--- src/rtl/data_receiver_fsm.sv ---
// Receive-side link controller: arms the serial receiver and watches for stalled packets.
// It qualifies each completed packet by CRC and 1-bit sequence number, and drives the ACK handshake.
module data_receiver_fsm #(
    parameter int unsigned RECV_TIMEOUT = 2048,
    parameter int unsigned ERR_CNT_W    = 8
) (
    input  logic                 clk,
    input  logic                 rst,
    input  logic                 game_active,
    input  logic                 pkt_start,
    input  logic                 recv_done,
    input  logic                 crc_ok,
    input  logic                 recv_seq,
    input  logic                 ack_done,
    output logic                 recv_en,
    output logic                 ack_start,
    output logic                 ack_seq,
    output logic                 data_valid,
    output logic                 recv_abort,
    output logic [ERR_CNT_W-1:0] err_cnt
);

    localparam int unsigned WD_W = (RECV_TIMEOUT > 2) ? $clog2(RECV_TIMEOUT) : 1;
    localparam logic [WD_W-1:0] WD_LAST = WD_W'(RECV_TIMEOUT - 1);
    localparam logic [ERR_CNT_W-1:0] ERR_MAX = '1;

    typedef enum logic [2:0] {
        IDLE   = 3'd0,
        LISTEN = 3'd1,
        RECV   = 3'd2,
        CHECK  = 3'd3,
        ACK    = 3'd4
    } state_t;

    state_t          state;
    logic [WD_W-1:0] watchdog;
    logic            expected_seq;
    logic            crc_lat;
    logic            seq_lat;

    function automatic logic [ERR_CNT_W-1:0] sat_inc(input logic [ERR_CNT_W-1:0] v);
        return (v == ERR_MAX) ? v : v + ERR_CNT_W'(1);
    endfunction

    // Single-process FSM; every output is a register updated alongside the state.
    always_ff @(posedge clk or posedge rst) begin
        if (rst) begin
            state        <= IDLE;
            watchdog     <= '0;
            expected_seq <= 1'b0;
            crc_lat      <= 1'b0;
            seq_lat      <= 1'b0;
            recv_en      <= 1'b0;
            ack_start    <= 1'b0;
            ack_seq      <= 1'b0;
            data_valid   <= 1'b0;
            recv_abort   <= 1'b0;
            err_cnt      <= '0;
        end else begin
            ack_start  <= 1'b0;
            data_valid <= 1'b0;
            recv_abort <= 1'b0;

            if (state != IDLE && !game_active) begin
                state        <= IDLE;
                recv_en      <= 1'b0;
                expected_seq <= 1'b0;
            end else begin
                case (state)
                    IDLE: begin
                        if (game_active) begin
                            state   <= LISTEN;
                            recv_en <= 1'b1;
                        end
                    end

                    LISTEN: begin
                        if (pkt_start) begin
                            state    <= RECV;
                            watchdog <= '0;
                        end
                    end

                    // recv_done outranks a watchdog expiry in the same cycle.
                    RECV: begin
                        watchdog <= watchdog + WD_W'(1);
                        if (recv_done) begin
                            state   <= CHECK;
                            recv_en <= 1'b0;
                            crc_lat <= crc_ok;
                            seq_lat <= recv_seq;
                        end else if (watchdog == WD_LAST) begin
                            state      <= LISTEN;
                            recv_abort <= 1'b1;
                            err_cnt    <= sat_inc(err_cnt);
                        end
                    end

                    // A duplicate (lost ACK) is re-ACKed but not delivered again.
                    CHECK: begin
                        if (!crc_lat) begin
                            state   <= LISTEN;
                            recv_en <= 1'b1;
                            err_cnt <= sat_inc(err_cnt);
                        end else begin
                            state     <= ACK;
                            ack_start <= 1'b1;
                            ack_seq   <= seq_lat;
                            if (seq_lat == expected_seq) begin
                                data_valid   <= 1'b1;
                                expected_seq <= ~expected_seq;
                            end
                        end
                    end

                    // ack_start is high only in the first ACK cycle, where ack_done is ignored.
                    ACK: begin
                        if (ack_done && !ack_start) begin
                            state   <= LISTEN;
                            recv_en <= 1'b1;
                        end
                    end

                    default: begin
                        state   <= IDLE;
                        recv_en <= 1'b0;
                    end
                endcase
            end
        end
    end

endmodule

--- config.mk ---
export PLATFORM = asap7
export DESIGN_NAME = data_receiver_fsm
export DESIGN_NICKNAME = d
export VERILOG_FILES = /design/src/rtl/data_receiver_fsm.sv
export SDC_FILE = /design/constraint.sdc
export NUM_CORES = 1
export LEC_CHECK = 0
export BUFFER_PORTS_ARGS = -buffer_cell BUFx2_ASAP7_75t_R
export CORE_MARGIN = 1.2
export CORE_UTILIZATION = 30
export CORNER = BC
export DETAILED_ROUTE_END_ITERATION = 10
export SLEW_MARGIN = 20
export SYNTH_ARGS = -nofsm -noshare
export SYNTH_HDL_FRONTEND = slang
export SYNTH_SLANG_ARGS = --single-unit
--- constraint.sdc ---
# times in ps, capacitances in fF
create_clock -name clk -period 210 [get_ports clk]
set_input_delay 31.5 -clock clk [delete_from_list [all_inputs] [get_ports clk]]
set_output_delay 31.5 -clock clk [all_outputs]
set_load 5 [all_outputs]
==> results of run 1 <==
cells by family after synthesis:
| logic type | after synthesis | synth area share |
|---|---|---|
| flops | 30 | 0.4719 |
| buf+inv | 31 | 0.06534 |
| simple gates | 62 | 0.2390 |
| xor+xnor | 6 | 0.04174 |
| compound gates | 39 | 0.1748 |
| fa+ha+maj | 1 | 0.005445 |
| other cells | 1 | 0.001815 |
layout make-up:
type / instances / share of cell area
Clock buffer: 8 / 0.02765
Inverter: 26 / 0.03718
Multi-Input combinational cell: 108 / 0.3632
Sequential cell: 30 / 0.3718
Tap cell: 64 / 0.06101
Tie cell: 30 / 0.04290
Timing Repair Buffer: 37 / 0.09628
metal layers:
metal | up-vias | part of all wire
M1 | 674 | -
M2 | 987 | 0.41
M3 | 56 | 0.48
M4 | 19 | 0.066
M5 | 0 | 0.043
M6 | 0 | 0
M7 | - | 0
where the power goes:
part / switching (uW) / internal [uW]
combinational: 201 / 196
clock: 75.4 / 91.2
sequential: 55.6 / 242
critical path: cells and delay by family, from the launching register on:
kind                      cells  cell delay, ps
and+or+nand+nor               4             116
xor gates and xnor gates      1              11
DFF                           1              63
placed cells by master (no fill, tap or decap):
cell type | netlist | layout
XNOR2x1_ASAP7_75t_R | 3 | 3
XNOR2x2_ASAP7_75t_R | 3 | 3
BUFx8_ASAP7_75t_R | 0 | 1
BUFx12_ASAP7_75t_R | 0 | 1
AO21x1_ASAP7_75t_R | 11 | 11
BUFx3_ASAP7_75t_R | 0 | 17
BUFx2_ASAP7_75t_R | 4 | 26
AOI21x1_ASAP7_75t_R | 2 | 2
AO32x1_ASAP7_75t_R | 2 | 2
DFFASRHQNx1_ASAP7_75t_R | 30 | 30
NOR2x1_ASAP7_75t_R | 6 | 6
OR2x4_ASAP7_75t_R | 1 | 1
AND3x1_ASAP7_75t_R | 9 | 9
OR5x2_ASAP7_75t_R | 1 | 1
OR5x1_ASAP7_75t_R | 1 | 1
OR2x2_ASAP7_75t_R | 4 | 4
TIEHIx1_ASAP7_75t_R | 1 | 30
MAJx2_ASAP7_75t_R | 1 | 1
OR4x1_ASAP7_75t_R | 9 | 9
OAI21x1_ASAP7_75t_R | 9 | 9
AND2x2_ASAP7_75t_R | 10 | 10
OR3x1_ASAP7_75t_R | 10 | 10
AOI211x1_ASAP7_75t_R | 2 | 2
OR4x2_ASAP7_75t_R | 1 | 1
NOR3x1_ASAP7_75t_R | 1 | 1
OA211x2_ASAP7_75t_R | 4 | 4
OA21x2_ASAP7_75t_R | 9 | 9
INVx1_ASAP7_75t_R | 26 | 26
NAND2x1_ASAP7_75t_R | 9 | 9
metrics by stage:
stage	hold WS [ps]	util
detailed placement	38.45	0.3830
global route	3.055	0.3973
CTS	5.831	0.3951
finish	6.134	0.3973
floorplan	34.80	-
global placement	38.15	0.3830
cell usage after synthesis, drive strengths merged, types with 6 or more instances:
cell type	instances
DFFASRHQN	30
NAND2	9
AND3	9
INV	26
NOR2	6
XNOR2	6
OR4	10
OA21	9
OR3	10
AO21	11
AND2	10
OAI21	9
path summary, 6_finish.rpt:
check                        startpoint      endpoint  slack (ps)  cells past startpoint
setup / recovery               state[0]    err_cnt[3]           7                      5
hold / removal                 recv_seq       seq_lat           6                      2
setup reg to reg               state[0]    err_cnt[3]           7                      5
hold reg to reg            watchdog[10]  watchdog[10]          38                      1
max in group asynchronous           rst   watchdog[2]         171                      3
min in group asynchronous           rst  expected_seq          14                      3
what timing repair did:
item                                    4_1_cts  5_1_grt
hold buffers                                  0        0
gates resized for setup                       0        0
endpoints found under the setup margin        6        2
setup buffers                                 1        2
pin swaps                                     0        4
==> metrics.txt, run 1 <==
via count of the first global-routing pass 1614; worst endpoint required time 234 ps; power per cell area 28110 mW/mm^2; deepest level of the CTS H-tree 2; share of Yosys cell area claimed by the top area cell type 0.4719; CP Capture Type flip-flop; Layout fillers roughly 420; Nets 246; total negative slack 0 ps; remaining antenna violation count after routing 0; Peak Freq about 4900 MHz; Post-Synthesis Mean Instance Area roughly 0.14 um^2; clock transition at the register clock pins on the worst setup and hold paths after CTS around 21 ps; final RePlAce weighted congestion roughly 0.53; Synth Warn # 1; crit-path cells AND2x2 -> OR4x1 -> OR2x2 -> OR5x1 -> XNOR2x1; cell types occupying the most area after synthesis DFFASRHQNx1_ASAP7_75t_R 47%, INVx1_ASAP7_75t_R 4.7%, OAI21x1_ASAP7_75t_R 4.4%, AO21x1_ASAP7_75t_R 4.0%, OA21x2_ASAP7_75t_R 3.8%; worst clock skew ~3.1 ps; M2 track demand over resource 0.1004; Worst IR Drop VDD 0.005499 V; Total Routing Usage GR 0.04555; die width around 11 um; area growth from synthesis to final layout 26.92%; M4 WL 29 um; register bit total from synthesis 30; Max-cap violations 0; Slew headroom 0.7608; count of vias placed by the detailed router 1736; number of max-slew violations in the final report 0; cells after synthesis 170; WL M2 183 um; post-detail-place hpwl 326.9 um; largest area contributor in the synthesized netlist DFFASRHQNx1_ASAP7_75t_R; cell area after technology mapping 24.10 um^2; share of synthesized flip-flops with an asynchronous set or reset 1.000; DRC violation count after routing 0; clock tree from TritonCTS done; Std-Cell Core Area between 70 and 80 um^2; Tmin final 202.6 ps; power after layout 859.9 uW; number of buffers created by CTS 5; proportion of layout cells with a drive suffix above 1 0.3305; starting density of the core 0.3131; post-place instance area 29.48 um^2; M3 track demand over resource 0.08333; total length of routed M3 wires 210 um; clock tree sinks 30; number of flip-flops under the largest register name 11; crit path max-delay cell type DFFASRHQNx1_ASAP7_75t_R; number of endpoints failing setup at the final stage 0; wire length of the first global-routing pass 736 um; standard-cell row count 32; nature of the critical path startpoint flip-flop; maximum number of pins on one net before global-route repair 31; remaining global-route overflow 0; overall die height 11.36 um; number of DRC markers after the initial detailed-route iteration 40; period utilization 0.9646; DP Worst Slack -1.474 ps; multi-input combinational cell area 11.11 um^2; cell total after placement a little under 300; final wirelength 442 um; worst slew pin tran ~77 ps; M4 track demand over resource 0.02000; wire length per cell ~1.5 um; vias per cell ~5.7; clock tree buffer depth 2; number of I/O port buffers 20; worst skew pair latency around 37 ps; I/O pins 21; Most flops, register watchdog; sequential cell area fraction in the yosys report 0.4719; Critical Path AT 227 ps; router iterations before antenna repair 2; gr busiest metal M2; final cell count without fillers 303; Distinct cells, synth 27; main flop type after synthesis DFFASRHQNx1_ASAP7_75t_R; Setup Crit Path Kind flip-flop to flip-flop; Die Outline Area 129.1 um^2; LEAKAGE 0.01563 uW; sequential cell area 11.37 um^2; clk root buf BUFx2_ASAP7_75t_R; cell area after layout just over 30 um^2; worst-path fanout max 8; final hold violation count 0; biggest regs watchdog (11), err_cnt (8), state (3); CP peak stage delay 63 ps; unrepaired setup endpoints after global routing false; PnR worst setup slack approximately 7.4 ps; worst min-delay path class input pin to flip-flop; outcome finished, final reports clean; number of diodes added for antenna fixing 0
(Power assumes the default switching activity.)
==> run 2: changes to the inputs <==
- CORE_UTILIZATION: 30 -> 45
- PLACE_DENSITY: unset -> 0.68
==> metrics.txt, run 2 (synthesis gave the netlist of run 1 again) <==
outcome finished, final reports clean; Critical Path AT 230 ps (+3 ps); power after layout 854.8 uW (-0.60%); setup slack, reg-to-reg 4 ps (-4 ps); Slew headroom 0.7971 (+0.03627); DRC violation count after routing 0 (unchanged); LEAKAGE 0.01644 uW (+5.2%); number of endpoints failing setup at the final stage 0 (unchanged); clk root buf BUFx2_ASAP7_75t_R; vias per cell 5.767 (+0.65%); proportion of power drawn by combinational gates 0.465 (+0.004); clock tree from TritonCTS done; proportion of total power due to net switching 0.3801 (-0.005613); count of vias placed by the detailed router 1707 (-1.7%); wire length per cell 1.395 um (-4.4%); maximum number of pins on one net before global-route repair 31 (unchanged); Die Outline Area 94.44 um^2 (-27%); Buf/Inv on CP 0 (unchanged); standard-cell row count 26 (-19%); post-detail-place hpwl 322.1 um (-1.5%); clock tree sinks 30 (unchanged); clock group share of total power 0.191 (-0.003); power per cell area 27870 mW/mm^2 (-0.88%); switching power summed over all nets 324.9 uW (-2.0%); I/O pins 21 (unchanged); period utilization 0.9829 (+0.01831); number of flip-flops under the largest register name 11 (unchanged); worst-path fanout max 7 (-1); crit path max-delay cell type DFFASRHQNx1_ASAP7_75t_R; worst clock skew 3.112 ps (-0.0001100 ps); area growth from synthesis to final layout 27.28%; final hold violation count 0 (unchanged); final wirelength 413 um (-6.6%); post-cts gate resize count 0 (unchanged); die width 9.718 um (-14%); remaining antenna violation count after routing 0 (unchanged); Most flops, register watchdog; CP peak stage delay 45 ps (-18 ps); wire length of the first global-routing pass 711 um (-3.4%); unrepaired setup endpoints after global routing false; router iterations before antenna repair 2 (unchanged); Max-cap violations 0 (unchanged); DP Worst Slack 2.115 ps (+3.590 ps); number of buffers created by CTS 5 (unchanged); Tmin final 206.4 ps (+3.845 ps); worst min-delay path class input pin to flip-flop; dominant delay contributor by cell family on the critical path simple AND/OR/NAND/NOR gates; worst skew pair latency 36 ps (about the same); via count of the first global-routing pass 1596 (-1.1%); Setup Crit Path Kind flip-flop to flip-flop; number of max-slew violations in the final report 0 (unchanged); PnR worst setup slack 3.582 ps (-3.845 ps); number of DRC markers after the initial detailed-route iteration 26 (-35%); final RePlAce weighted congestion 0.5396 (+0.99%); remaining global-route overflow 0 (unchanged); Nets 251 (+2.0%); clock transition at the register clock pins on the worst setup and hold paths after CTS 22 ps (about the same); worst endpoint required time 233 ps (about the same); starting density of the core 0.4745 (+0.1614); total length of routed M3 wires 204 um (-2.9%); hold buffer count at cts 0 (unchanged); M4 WL 23 um (-21%); WL M2 166 um (-9.3%); highest-count cells in the layout ignoring fill and taps 30 x DFFASRHQNx1_ASAP7_75t_R, 30 x TIEHIx1_ASAP7_75t_R, 26 x INVx1_ASAP7_75t_R, 26 x BUFx2_ASAP7_75t_R, 22 x BUFx3_ASAP7_75t_R; Peak Freq 4845 MHz (-1.9%); nature of the critical path startpoint flip-flop; deepest level of the CTS H-tree 2 (unchanged); Worst IR Drop VDD 0.004523 V (-18%); Layout fillers 283 (-32%); CP Capture Type flip-flop; biggest regs watchdog (11), err_cnt (8), state (3); clock tree buffer depth 2 (unchanged); crit-path cells OR4x1 -> OR5x2 -> OA21x2 -> OR3x1 -> XNOR2x2; proportion of layout cells with a drive suffix above 1 0.3443 (+0.01372); Power Internal 529.9 uW (+0.31%); overall die height 9.718 um (-14%); Std-Cell Core Area 50.80 um^2 (-34%); number of diodes added for antenna fixing 0 (unchanged); worst slew pin tran 64.94 ps (-11.61 ps); Total Routing Usage GR 0.05633 (+0.01077); number of I/O port buffers 20 (unchanged); power share of the sequential group 0.344 (-0.002)
run 2: final timing paths:
kind                                   from     endpoint  depth (start not counted)
worst min register to register      ack_seq      ack_seq                          1
min in group asynchronous               rst  watchdog[0]                          3
worst min-delay path               recv_seq      seq_lat                          2
worst max-delay path            watchdog[5]   err_cnt[1]                          5
worst max register to register  watchdog[5]   err_cnt[1]                          5
max in group asynchronous               rst    ack_start                          3
run 2: area by class of cell:
class | instances | area, um^2 | area share
inverters | 26 | 1.137 | 0.03707
flip-flops and latches | 30 | 11.37 | 0.3707
tie cells | 30 | 1.312 | 0.04278
multi-input cells | 108 | 11.11 | 0.3622
well taps | 52 | 1.516 | 0.04943
repair buffers | 42 | 3.383 | 0.1103
clock buffers | 8 | 0.8456 | 0.02757
run 2: routing by layer:
metal | up-vias | track usage | share of wire
M1 | 684 | - | -
M2 | 947 | 0.1229 | 0.40
M3 | 58 | 0.1088 | 0.49
M4 | 18 | 0.01886 | 0.056
M5 | 0 | 0.02392 | 0.046
M6 | 0 | 0 | 0
M7 | - | 0 | 0
run 2: stage by stage:
stage / hold WS [ps] / utilization / instances / setup TNS (ps) / instance area (um^2)
floorplan: 34.80 / - / 199 / -33.40 / 25.37
global placement: 38.28 / 0.5804 / 284 / 0 / 29.48
detailed placement: 38.91 / 0.5804 / 284 / 0 / 29.48
CTS: 5.828 / 0.5970 / 292 / -1.311 / 30.33
global route: 4.741 / 0.6039 / 296 / 0 / 30.68
finish: 6.527 / 0.6039 / 296 / 0 / 30.68
run 2: power by group through the flow:
stage,clock network [uW],registers (uW),logic (uW)
after global placement,0,299,394
after global routing,173,298,419
after CTS,166,294,397
after detailed placement,0,299,395
after floorplan,0,296,304
final,163,294,398
run 2: timing repair:
item	in CTS	in global routing
setup buffers	0	4
setup endpoints to repair	1	5
pin swaps	0	2
==> run 3: changes to the inputs <==
==> constraint.sdc (replaced) <==
# times in ps, capacitances in fF
create_clock -name clk -period 210 [get_ports clk]
set_input_delay 10.5 -clock clk [delete_from_list [all_inputs] [get_ports clk]]
set_output_delay 10.5 -clock clk [all_outputs]
set_load 5 [all_outputs]
==> metrics.txt, run 3 (synthesis gave the netlist of run 1 again) <==
starting density of the core 0.4745 (unchanged); outcome finished, final reports clean; clock tree from TritonCTS done; maximum number of pins on one net before global-route repair 17 (-45%); post-detail-place hpwl 321.9 um (about the same); CP Capture Type flip-flop; count of vias placed by the detailed router 1738 (+1.8%); clk root buf BUFx2_ASAP7_75t_R; worst slew pin tran 90.67 ps (+25.72 ps); leading cell type in the layout, fill and taps excluded BUFx2_ASAP7_75t_R; DRC violation count after routing 0 (unchanged); standard-cell row count 26 (unchanged); period utilization 0.9626 (-0.02036); Tmin final 202.1 ps (-4.276 ps); overall die height 9.718 um (unchanged); worst clock skew 3.543 ps (+0.4304 ps); Most flops, register watchdog; post-cts gate resize count 0 (unchanged); biggest regs watchdog (11), err_cnt (8), state (3); area growth from synthesis to final layout 27.95%; I/O pins 21 (unchanged); router iterations before antenna repair 2 (unchanged); wire length per cell 1.364 um (-2.2%); power per cell area 26420 mW/mm^2 (-5.2%); Worst IR Drop VDD 0.004233 V (-6.4%); Std-Cell Core Area 50.80 um^2 (unchanged); wire length of the first global-routing pass 710 um (-0.14%); power after layout 814.6 uW (-4.7%); remaining antenna violation count after routing 0 (unchanged); Total Routing Usage GR 0.05700 (+0.0006761); LEAKAGE 0.01630 uW (-0.85%); vias per cell 5.755 (-0.21%); deepest level of the CTS H-tree 2 (unchanged); worst-path fanout max 8 (+1); remaining global-route overflow 0 (unchanged); Setup Crit Path Kind flip-flop to flip-flop; Critical Path AT 226 ps (-4 ps); clock transition at the register clock pins on the worst setup and hold paths after CTS 21 ps (about the same); number of DRC markers after the initial detailed-route iteration 27 (+3.8%); number of buffers created by CTS 5 (unchanged); Layout fillers 302 (+6.7%); Slew headroom 0.7167 (-0.08038); cell total after placement 284 (unchanged); worst skew pair latency 37 ps (about the same); die width 9.718 um (unchanged); number of I/O port buffers 20 (unchanged); unrepaired setup endpoints after global routing false; Max-cap violations 0 (unchanged); Peak Freq 4947 MHz (+2.1%); proportion of layout cells with a drive suffix above 1 0.3600 (+0.01574); final hold violation count 0 (unchanged); number of diodes added for antenna fixing 0 (unchanged); worst min-delay path class input pin to asynchronous set/reset pin; number of flip-flops under the largest register name 11 (unchanged); final cell count without fillers 302 (+2.0%); via count of the first global-routing pass 1652 (+3.5%); number of endpoints failing setup at the final stage 0 (unchanged); final RePlAce weighted congestion 0.5379 (-0.32%); final wirelength 412 um (-0.24%); nature of the critical path startpoint flip-flop; highest-count cells in the layout ignoring fill and taps 34 x BUFx2_ASAP7_75t_R, 30 x DFFASRHQNx1_ASAP7_75t_R, 30 x TIEHIx1_ASAP7_75t_R; clock tree buffer depth 2 (unchanged); Nets 257 (+2.4%); Die Outline Area 94.44 um^2 (unchanged); worst endpoint required time 234 ps (about the same); clock tree sinks 30 (unchanged); number of max-slew violations in the final report 0 (unchanged); core utilization of the finished layout 0.6071 (+0.003157)
## run 3: cell types whose count changed in the layout (fill, tap and decap cells not counted)
cell / before / now
BUFx12_ASAP7_75t_R: 1 / 0
BUFx8_ASAP7_75t_R: 1 / 0
INVx3_ASAP7_75t_R: 0 / 1
BUFx2_ASAP7_75t_R: 26 / 34
BUFx3_ASAP7_75t_R: 22 / 21
## run 3: layout make-up
class                   count  area, um^2  area share
flip-flops and latches     30       11.37      0.3688
tie cells                  30       1.312     0.04255
multi-input cells         108       11.11      0.3603
inverters                  26       1.137     0.03688
clock buffers               7      0.5103     0.01655
repair buffers             48       3.805      0.1234
clock inverters             1     0.07290    0.002364
well taps                  52       1.516     0.04917
## run 3: path summary, 6_finish.rpt
kind	from	end	slack, ps	cells past startpoint
hold / removal	rst	watchdog[1]	0.9	3
max in group asynchronous	rst	recv_en	149	4
setup reg to reg	state[0]	err_cnt[3]	8	5
hold reg to reg	watchdog[10]	watchdog[10]	38	1
min in group clk	pkt_start	state[1]	2	4
setup / recovery	state[0]	err_cnt[3]	8	5
## run 3: per-stage QoR
stage | hold slack, ps | TNS [ps] | setup WS (ps) | instance area [um^2]
after floorplan | 13.80 | -33.40 | -9.857 | 25.37
after global placement | 27.04 | 0 | 4.799 | 29.48
after detailed placement | 27.08 | 0 | 2.271 | 29.48
after CTS | 1.093 | 0 | 7.945 | 30.84
after global routing | 0.2376 | 0 | 3.999 | 30.84
final | 0.8623 | 0 | 7.859 | 30.84
## run 3: what timing repair did
action | CTS | global route
hold buffers | 7 | 0
endpoints found under the setup margin | 1 | 0
hold endpoints to repair | 17 | 0
setup buffers | 3 | 0
## run 3: critical path, cell delays in order, from the launching register on
cell and delay [ps]:
DFFASRHQNx1_ASAP7_75t_R 62, AND2x2_ASAP7_75t_R 25, OR4x1_ASAP7_75t_R 28, OR2x2_ASAP7_75t_R 24, OR5x1_ASAP7_75t_R 38, XNOR2x1_ASAP7_75t_R 10
## run 3: report_power, final
part	internal (uW)	switching, uW	total [uW]	leakage, uW
Combinational	199	203	402	0.0127
Sequential	242	52.2	294	0.00326
Clock	46.5	72.3	119	0.000353
Total	487	327	815	0.0163
## run 3: routing by layer
metal | GRT usage | up-vias | routed length [um]
M7 | 0 | - | 0
M1 | - | 697 | -
M2 | 0.1185 | 951 | 155
M4 | 0.01676 | 21 | 27
M3 | 0.1143 | 69 | 213
M6 | 0 | 0 | 0
M5 | 0.02784 | 0 | 17
